[src/rtl/rob_complete_arbiter.sv]
`default_nettype none
// +----------------------------------------------------------------------------+
// | Module      : rob_complete_arbiter                                         |
// | Description : Three per-source completion FIFOs (ALU, MUL, load return)    |
// |               drained one entry per cycle, round-robin, onto the single    |
// |               registered ROB completion write port.                        |
// | Revision    : 1.0  initial release                                         |
// +----------------------------------------------------------------------------+
module rob_complete_arbiter #(
  parameter int FIFO_DEPTH = 2,
  parameter int IDX_W      = 4,
  parameter int DATA_W     = 32
) (
  input  logic                clk,
  input  logic                reset,
  input  logic                in_flush,
  input  logic [2:0]          in_valid,
  input  logic [3*IDX_W-1:0]  in_idx,
  input  logic [3*DATA_W-1:0] in_value,
  input  logic [8:0]          in_exception,
  output logic [2:0]          out_ready,
  output logic                out_complete,
  output logic [IDX_W-1:0]    out_complete_idx,
  output logic [DATA_W-1:0]   out_complete_value,
  output logic [2:0]          out_exception,
  output logic                out_busy
);

  localparam int c_num_src = 3;
  localparam int c_exc_w   = 3;
  localparam int c_ptr_w   = (FIFO_DEPTH > 1) ? $clog2(FIFO_DEPTH) : 1;
  localparam int c_cnt_w   = $clog2(FIFO_DEPTH + 1);
  localparam int c_ent_w   = c_exc_w + IDX_W + DATA_W;

  localparam logic [c_ptr_w-1:0] c_ptr_last = c_ptr_w'(FIFO_DEPTH - 1);
  localparam logic [c_ptr_w-1:0] c_ptr_one  = c_ptr_w'(1);
  localparam logic [c_cnt_w-1:0] c_cnt_full = c_cnt_w'(FIFO_DEPTH);
  localparam logic [c_cnt_w-1:0] c_cnt_one  = c_cnt_w'(1);

  // Circular pointer advance, wrapping the last slot back to zero
  function automatic logic [c_ptr_w-1:0] ptr_inc(input logic [c_ptr_w-1:0] ptr);
    return (ptr == c_ptr_last) ? '0 : (ptr + c_ptr_one);
  endfunction

  // Per-source status/head exported from the FIFO generate block
  logic [c_num_src-1:0]              w_nonempty;
  logic [c_num_src-1:0][c_ent_w-1:0] w_head;
  logic [c_num_src-1:0]              w_pop;

  // Arbiter result
  logic       w_grant_valid;
  logic [1:0] w_grant_src;
  logic [2:0] w_scan;

  // Round-robin pointer and registered completion port
  logic [1:0]        rr_ptr_q, rr_ptr_d;
  logic              out_complete_q, out_complete_d;
  logic [IDX_W-1:0]  out_idx_q, out_idx_d;
  logic [DATA_W-1:0] out_value_q, out_value_d;
  logic [2:0]        out_exc_q, out_exc_d;

  // ---------------------------------------------------------------------------
  // Per-source completion FIFOs
  // ---------------------------------------------------------------------------
  generate
    for (genvar i = 0; i < c_num_src; i++) begin : g_src
      logic [c_ent_w-1:0] mem_q [FIFO_DEPTH];
      logic [c_ent_w-1:0] mem_d [FIFO_DEPTH];
      logic [c_ptr_w-1:0] wr_ptr_q, wr_ptr_d;
      logic [c_ptr_w-1:0] rd_ptr_q, rd_ptr_d;
      logic [c_cnt_w-1:0] count_q, count_d;
      logic               w_push;
      logic [c_ent_w-1:0] w_entry;

      // Ready depends only on occupancy: a full FIFO stays not-ready even when popped
      assign out_ready[i]  = (count_q != c_cnt_full) && !in_flush;
      assign w_push        = in_valid[i] && out_ready[i];
      assign w_pop[i]      = w_grant_valid && !in_flush && (w_grant_src == 2'(i));
      assign w_entry       = {in_exception[i*c_exc_w +: c_exc_w],
                              in_idx[i*IDX_W +: IDX_W],
                              in_value[i*DATA_W +: DATA_W]};
      assign w_nonempty[i] = (count_q != '0);
      assign w_head[i]     = mem_q[rd_ptr_q];

      // FIFO next state: flush empties it, otherwise independent push and pop
      always_comb begin
        mem_d    = mem_q;
        wr_ptr_d = wr_ptr_q;
        rd_ptr_d = rd_ptr_q;
        count_d  = count_q;
        if (in_flush) begin
          wr_ptr_d = '0;
          rd_ptr_d = '0;
          count_d  = '0;
        end else begin
          if (w_push) begin
            mem_d[wr_ptr_q] = w_entry;
            wr_ptr_d        = ptr_inc(wr_ptr_q);
          end
          if (w_pop[i]) begin
            rd_ptr_d = ptr_inc(rd_ptr_q);
          end
          case ({w_push, w_pop[i]})
            2'b10:   count_d = count_q + c_cnt_one;
            2'b01:   count_d = count_q - c_cnt_one;
            default: count_d = count_q;
          endcase
        end
      end

      // FIFO state registers
      always_ff @(posedge clk or posedge reset) begin
        if (reset) begin
          for (int k = 0; k < FIFO_DEPTH; k++) begin
            mem_q[k] <= '0;
          end
          wr_ptr_q <= '0;
          rd_ptr_q <= '0;
          count_q  <= '0;
        end else begin
          mem_q    <= mem_d;
          wr_ptr_q <= wr_ptr_d;
          rd_ptr_q <= rd_ptr_d;
          count_q  <= count_d;
        end
      end
    end
  endgenerate

  // ---------------------------------------------------------------------------
  // Arbitration and completion port
  // ---------------------------------------------------------------------------

  // Scan sources starting at rr_ptr, wrapping 2->0; first non-empty FIFO wins
  always_comb begin
    w_grant_valid = 1'b0;
    w_grant_src   = 2'd0;
    w_scan        = 3'd0;
    for (int k = 0; k < c_num_src; k++) begin
      w_scan = {1'b0, rr_ptr_q} + 3'(k);
      if (w_scan >= 3'(c_num_src)) begin
        w_scan = w_scan - 3'(c_num_src);
      end
      if (!w_grant_valid && w_nonempty[w_scan[1:0]]) begin
        w_grant_valid = 1'b1;
        w_grant_src   = w_scan[1:0];
      end
    end
  end

  // Completion register: load winner's head; data fields hold when idle
  always_comb begin
    out_complete_d = 1'b0;
    out_idx_d      = out_idx_q;
    out_value_d    = out_value_q;
    out_exc_d      = out_exc_q;
    rr_ptr_d       = rr_ptr_q;
    if (in_flush) begin
      rr_ptr_d = 2'd0;
    end else if (w_grant_valid) begin
      out_complete_d                       = 1'b1;
      {out_exc_d, out_idx_d, out_value_d}  = w_head[w_grant_src];
      rr_ptr_d = (w_grant_src == 2'd2) ? 2'd0 : (w_grant_src + 2'd1);
    end
  end

  // Arbiter pointer and output registers
  always_ff @(posedge clk or posedge reset) begin
    if (reset) begin
      rr_ptr_q       <= 2'd0;
      out_complete_q <= 1'b0;
      out_idx_q      <= '0;
      out_value_q    <= '0;
      out_exc_q      <= '0;
    end else begin
      rr_ptr_q       <= rr_ptr_d;
      out_complete_q <= out_complete_d;
      out_idx_q      <= out_idx_d;
      out_value_q    <= out_value_d;
      out_exc_q      <= out_exc_d;
    end
  end

  assign out_complete       = out_complete_q;
  assign out_complete_idx   = out_idx_q;
  assign out_complete_value = out_value_q;
  assign out_exception      = out_exc_q;
  assign out_busy           = |w_nonempty;

endmodule
`default_nettype wire

[config.mk]
export PLATFORM = ihp-sg13g2
export DESIGN_NAME = rob_complete_arbiter
export DESIGN_NICKNAME = d
export VERILOG_FILES = /design/src/rtl/rob_complete_arbiter.sv
export SDC_FILE = /design/constraint.sdc
export NUM_CORES = 1
export LEC_CHECK = 0
export BUFFER_PORTS_ARGS = -buffer_cell sg13g2_buf_1
export CAP_MARGIN = 20
export CORE_MARGIN = 20
export CORE_UTILIZATION = 54
export DETAILED_ROUTE_END_ITERATION = 12
export HOLD_SLACK_MARGIN = 0.1
export PLACE_DENSITY = 0.75
export SYNTH_ARGS = -nofsm -noshare
export SYNTH_HDL_FRONTEND = slang
export SYNTH_SLANG_ARGS = --single-unit
[constraint.sdc]
create_clock -name clk -period 5.55 [get_ports clk]
set_input_delay 0 -clock clk [delete_from_list [all_inputs] [get_ports clk]]
set_output_delay 0 -clock clk [all_outputs]
set_load 0.02 [all_outputs]
-- Word-level counts from Yosys, hierarchy flattened
Index checks and enable logic that the tools add are counted.
- add/subtract/negate cells: 18
- magnitude comparators: 16
- eq/ne operators: 11
- mux-type cells: 64
- bitwise operators: 7
- reductions and logical operators: 37
- operators by type and width (cell ; count):
    2-to-1 mux 39 bit ; 13
    bitwise mux 78 bit ; 3
    demux 39 bit (select 1 bit) ; 3
    binary-select mux 39 bit (select 2 bit) ; 1
    2-to-1 mux 1 bit ; 26
    2-to-1 mux 2 bit ; 12
    nonzero test 2 bit ; 10
    logical AND 1 bit ; 15
    >= comparator 2 bit (second input constant) ; 7
    less-than comparator 2 x 3 -> 1 bit (second input constant) ; 4
    inverter 1 -> 2 bit ; 6
    case mux 2 bit (2 select lines) ; 3
    nonzero test 3 bit ; 3
    adder 2 x 1 -> 2 bit (second input constant) ; 4
    equality test 2 x 1 -> 1 bit (second input constant) ; 4
    equality test 2 bit (second input constant) ; 4
    AND reduction 2 bit ; 4
    adder 1 bit (second input constant) ; 6
    binary-select mux 1 bit (select 2 bit) ; 3
    >= comparator 3 x 2 -> 1 bit (second input constant) ; 2
    less-than comparator 2 x 1 -> 1 bit (second input constant) ; 3
    inequality test 2 bit (second input constant) ; 3
    subtractor 2 x 1 -> 2 bit (second input constant) ; 3
    subtractor 2 bit (second input constant) ; 3
    6 further kinds ; 8
- register bits after elaboration: 288
- input port bits: 123
- output and inout port bits: 44
- logic and storage cells: 173

-- Longest topological paths before layout
- depth after elaboration: 16
- depth in mapped cells: 9
- depth with buffers taken out: 5

-- Worst setup path after synthesis
Ideal clock, no wire load.
- kind: register to register
- from: register g_src[2].count_q[0]
- to: register g_src[0].rd_ptr_q
- library setup time: 0.124 ns
- arrival time: 1.054 ns
- path slack: 4.373 ns
- cell stages (with the launch flop): 10
- path buffers: 4
- cells stage by stage: dfrbpq_1 buf_16 nor4_1 buf_8 nand2_1 buf_4 buf_8 o21ai_1 xor2_1 nor2_1
- cells in the longest elaborated chain, start to end: 13
- elaborated cells on any way between the ends: 21
- ends and longest elaborated chain (element ; RTL line ; text):
    start, declared ; 71 ; logic [c_cnt_w-1:0] count_q, count_d;
    start signal, assigned ; 124 ; count_q <= count_d;
    nonzero test 2 bit * ; 82 ; assign w_nonempty[i] = (count_q != '0);
    binary-select mux 1 bit (select 2 bit) ; 144 ; if (!w_grant_valid && w_nonempty[w_scan[1:0]]) begin
    2-to-1 mux 1 bit (implied by the code) ; 144 ;
    2-to-1 mux 1 bit ; 144 ;
    zero test 1 bit ; 144 ;
    logical AND 1 bit ; 144 ;
    2-to-1 mux 1 bit ; 144 ;
    zero test 1 bit ; 144 ;
    logical AND 1 bit ; 144 ;
    2-to-1 mux 2 bit / 2-to-1 mux 1 bit (equally long branches) ; 144 ;
    zero test 2 bit / logical AND 1 bit (equally long branches) ; 78 ; assign w_pop[i] = w_grant_valid && !in_flush && (w_grant_src == 2'(i));
    logical AND 1 bit * ; 78 ;
    nonzero test 2 bit (no source line) * ; - ;
    end signal, assigned ; 123 ; rd_ptr_q <= rd_ptr_d;
    end, declared ; 70 ; logic [c_ptr_w-1:0] rd_ptr_q, rd_ptr_d;
Mark *: on every way between the ends. The rest lies on a longest branch, timed or not. The select of a mux whose other input is x is not followed.
A chain may end at the register's enable or synchronous reset.

==> flow_summary.json <==
{
  "rsz0062_at_grt": "no",
  "r2r_end": "g_src[0].mem_q[65]$_DFFE_PP0P_",
  "wl_metal4_um": 884,
  "r2r_slack_ps": 3630,
  "coreArea_um2": 44300,
  "ys.flop_type": "dfrbpq_1",
  "syn_nets": 1212,
  "clkTransAtPathRegs_ps": 30,
  "holdWs_ps": 164,
  "crit_path_start_kind": "input port",
  "swShare_pct": 23.6,
  "maxSlewViolCount": 0,
  "ant_nets": 0,
  "grt_max_degree": 9,
  "drtPass1Iterations": 4,
  "worstMarginPinSlew_ps": 392,
  "place.gp.congestion": 0.531,
  "drv_fanout": 0,
  "maxCapViolations": 0,
  "numPortBuffers": 166,
  "io_pins": 167,
  "ys_ff_latch": 288,
  "fp.dieArea_um2": 64300,
  "metal3_length_um": 19700,
  "hold_depth": 3,
  "start_util_pct": 55.6,
  "cp_common_cell": "buf_1",
  "grt_pass1_vias": 10199,
  "hold_viol": 0,
  "drt_iter0_markers": 444,
  "powerDensity_nw_per_um2": 274,
  "fin_worst_skew_ps": 5.06,
  "synth_top_area_share_pct": 57.3,
  "seq_power_share_pct": 52.6,
  "fp.dieH_um": 254,
  "p_int_uw": 6200,
  "yosys.area_share.simple_pct": 7.33,
  "cts_resized": 0,
  "root_buffer": "buf_8",
  "yosysMostFrequentCell": "dfrbpq_1",
  "finalWirelength_um": 47400,
  "worstPathMaxFanout": 8,
  "p_total_uw": 8120,
  "ff2ff_path_depth": 7,
  "combPwrFrac_pct": 25.9,
  "antenna_found_initial": 0,
  "timing.final.ws_setup_ps": 3560,
  "switching_power_uw": 1910,
  "place_ws_ps": 3630,
  "synth_commonest_cells": "dfrbpq_1, mux2_1, o21ai_1, nand2b_1, a21oi_1",
  "ir_drop_v": 0.00453,
  "status": "completed",
  "path_cells": "dlygate4sd3_1, buf_1, inv_1, buf_1, buf_1, buf_1, buf_1, buf_1, buf_1, buf_1",
  "worstReg2RegStart": "g_src[0].count_q[1]$_DFFE_PP0P_",
  "synthCells": 1089,
  "dp_hpwl_um": 36000,
  "post_synth.cell_area_avg_um2": 22.6,
  "cp_data_required_time_ps": 5670,
  "min_path_type": "in2reg",
  "setup.worst_path.class": "in2async",
  "ys_seq_area_share_pct": 57.3,
  "timing.critical_path.from": "reset",
  "cp-end-kind": "asynchronous set/reset pin",
  "vias": 9363,
  "final_cells": 1488,
  "post-cts-setup-buffers": 0,
  "synth_xor_area_share_pct": 0.412,
  "synth_compound_area_share_pct": 9.01,
  "layout-drive-gt1-share_pct": 5.85,
  "drc": 0,
  "top_layer": "Metal4",
  "place_inst": 1316,
  "die_width_um": 254,
  "p_leak_uw": 1.18,
  "max_stage_delay_ps": 360,
  "cts_tree": "built",
  "viasPerCell": 6.29,
  "yosys.area.top_type": "dfrbpq_1",
  "gr-usage-all-layers_pct": 9.67,
  "netlist_area_um2": 24600,
  "overflow": 0,
  "cts_max_level": 3,
  "period_share_pct": 35.8,
  "final.min_clock_period_ps": 1990,
  "synth_warnings": 1,
  "insertedDiodeCount": 0,
  "synth_comb_area_leader": "multiplexers",
  "rows": 55,
  "grt_pass1_wl_um": 73700,
  "min_delay_worst_endpoint": "g_src[0].count_q[0]$_DFFE_PP0P_",
  "hold_buffers": 123,
  "area.growth.synth_to_final_pct": 20.2,
  "yosysUniqueCellTypes": 32,
  "fmax_ghz": 0.503,
  "tap_cells": 0,
  "wire_per_inst_um": 31.9,
  "setup-tns-final_ps": 0,
  "drt-metal2-wl_um": 26900,
  "ys_top_cells_by_area": "dfrbpq_1, mux2_1, o21ai_1",
  "fin_nets": 1609,
  "numCtsBuffers": 45,
  "setup_violations": 0,
  "cts.sinks": 288,
  "max_slew_margin_pct": 84.3,
  "clkPwrFrac_pct": 21.6,
  "min_from": "in_flush",
  "clk_latency_ps": 300,
  "synthMuxAreaShare_pct": 20.5,
  "cp.arrival_ps": 2110,
  "slowest_stage": "dlygate4sd3_1",
  "clockBufferDepth": 3
}
-- power by group through the flow --
stage          registers, uW  clock network [uW]  logic, uW
6_report                4270                1750       2100
5_1_grt                 4330                1830       2300
4_1_cts                 4270                1760       2100
3_5_place_dp            4280                   0       2020
3_3_place_gp            4270                   0       1990
2_1_floorplan           4300                   0       1700
-- registers in the layout (all words and copies together) (netlist names) --
name	cells
g_src.wr_ptr_q	3
rr_ptr_q	2
g_src.mem_q	234
g_src.count_q	6
out_exception	3
out_complete_idx	4
g_src.rd_ptr_q	3
out_complete	1
out_complete_value	32
-- placed cells by master, fill, tap and decap left out, types with 2 or more instances in the layout --
cell type | synthesis | routed
buf_1 | 26 | 311
dfrbpq_1 | 288 | 288
mux2_1 | 245 | 245
dlygate4sd3_1 | 0 | 123
o21ai_1 | 87 | 87
nand2b_1 | 81 | 81
a21oi_1 | 48 | 48
nor2b_1 | 42 | 42
nand2_1 | 42 | 42
a22oi_1 | 41 | 41
a21o_1 | 40 | 40
buf_16 | 5 | 40
mux2_2 | 30 | 30
nor2_1 | 24 | 24
buf_8 | 23 | 9
inv_1 | 7 | 7
nand3_1 | 6 | 6
xnor2_1 | 5 | 5
or2_1 | 4 | 4
nor4_2 | 2 | 2
a21oi_2 | 2 | 2
nor3_1 | 2 | 2
xor2_1 | 2 | 2
-- cell families (layout without fill, tap and decap cells) --
| kind of cell | after synthesis | in the layout |
|---|---|---|
| xor gates and xnor gates | 7 | 7 |
| buffers and inverters | 92 | 491 |
| DFF | 288 | 288 |
| muxes | 275 | 275 |
| and+or+nand+nor | 208 | 208 |
| AOI/OAI and AO/OA | 219 | 219 |
-- worst max-delay path by stage --
| stage | end | cells past startpoint | slack, ps |
|---|---|---|---|
| CTS | g_src[1].mem_q[26]$_DFFE_PP0P_ | 10 | 3570 |
| detailed placement | g_src[1].mem_q[26]$_DFFE_PP0P_ | 9 | 3630 |
| global route | g_src[1].mem_q[26]$_DFFE_PP0P_ | 10 | 3410 |
| global placement | g_src[1].mem_q[65]$_DFFE_PP0P_ | 9 | 3640 |
| finish | g_src[1].mem_q[26]$_DFFE_PP0P_ | 10 | 3560 |
| floorplan | g_src[0].count_q[0]$_DFFE_PP0P_ | 1 | 480 |
-- cell type report --
class | count | area, um2
Timing Repair Buffer | 434 | 4270
Inverter | 8 | 45.4
Sequential cell | 288 | 14100
Multi-Input combinational cell | 709 | 9180
Clock buffer | 49 | 2030
Fill cell | 1942 | 14700
-- per-layer routing --
| metal | global-route usage, % | vias up |
|---|---|---|
| Metal4 | 0.0201 | 0 |
| Metal2 | 25.7 | 4365 |
| Metal1 | - | 4862 |
| Metal3 | 14.2 | 136 |
| Metal5 | 0 | - |
-- metrics by stage --
stage | area, um2 | util [%]
floorplan | 24600 | -
global placement | 25600 | 57.7
detailed placement | 25600 | 57.7
CTS | 29600 | 66.9
global route | 29600 | 66.9
finish | 29600 | 66.9
-- critical path: cells and delay by family --
family / cells / cell delay (ps)
buffers and inverters: 10 / 2100
(Power assumes the default switching activity.)
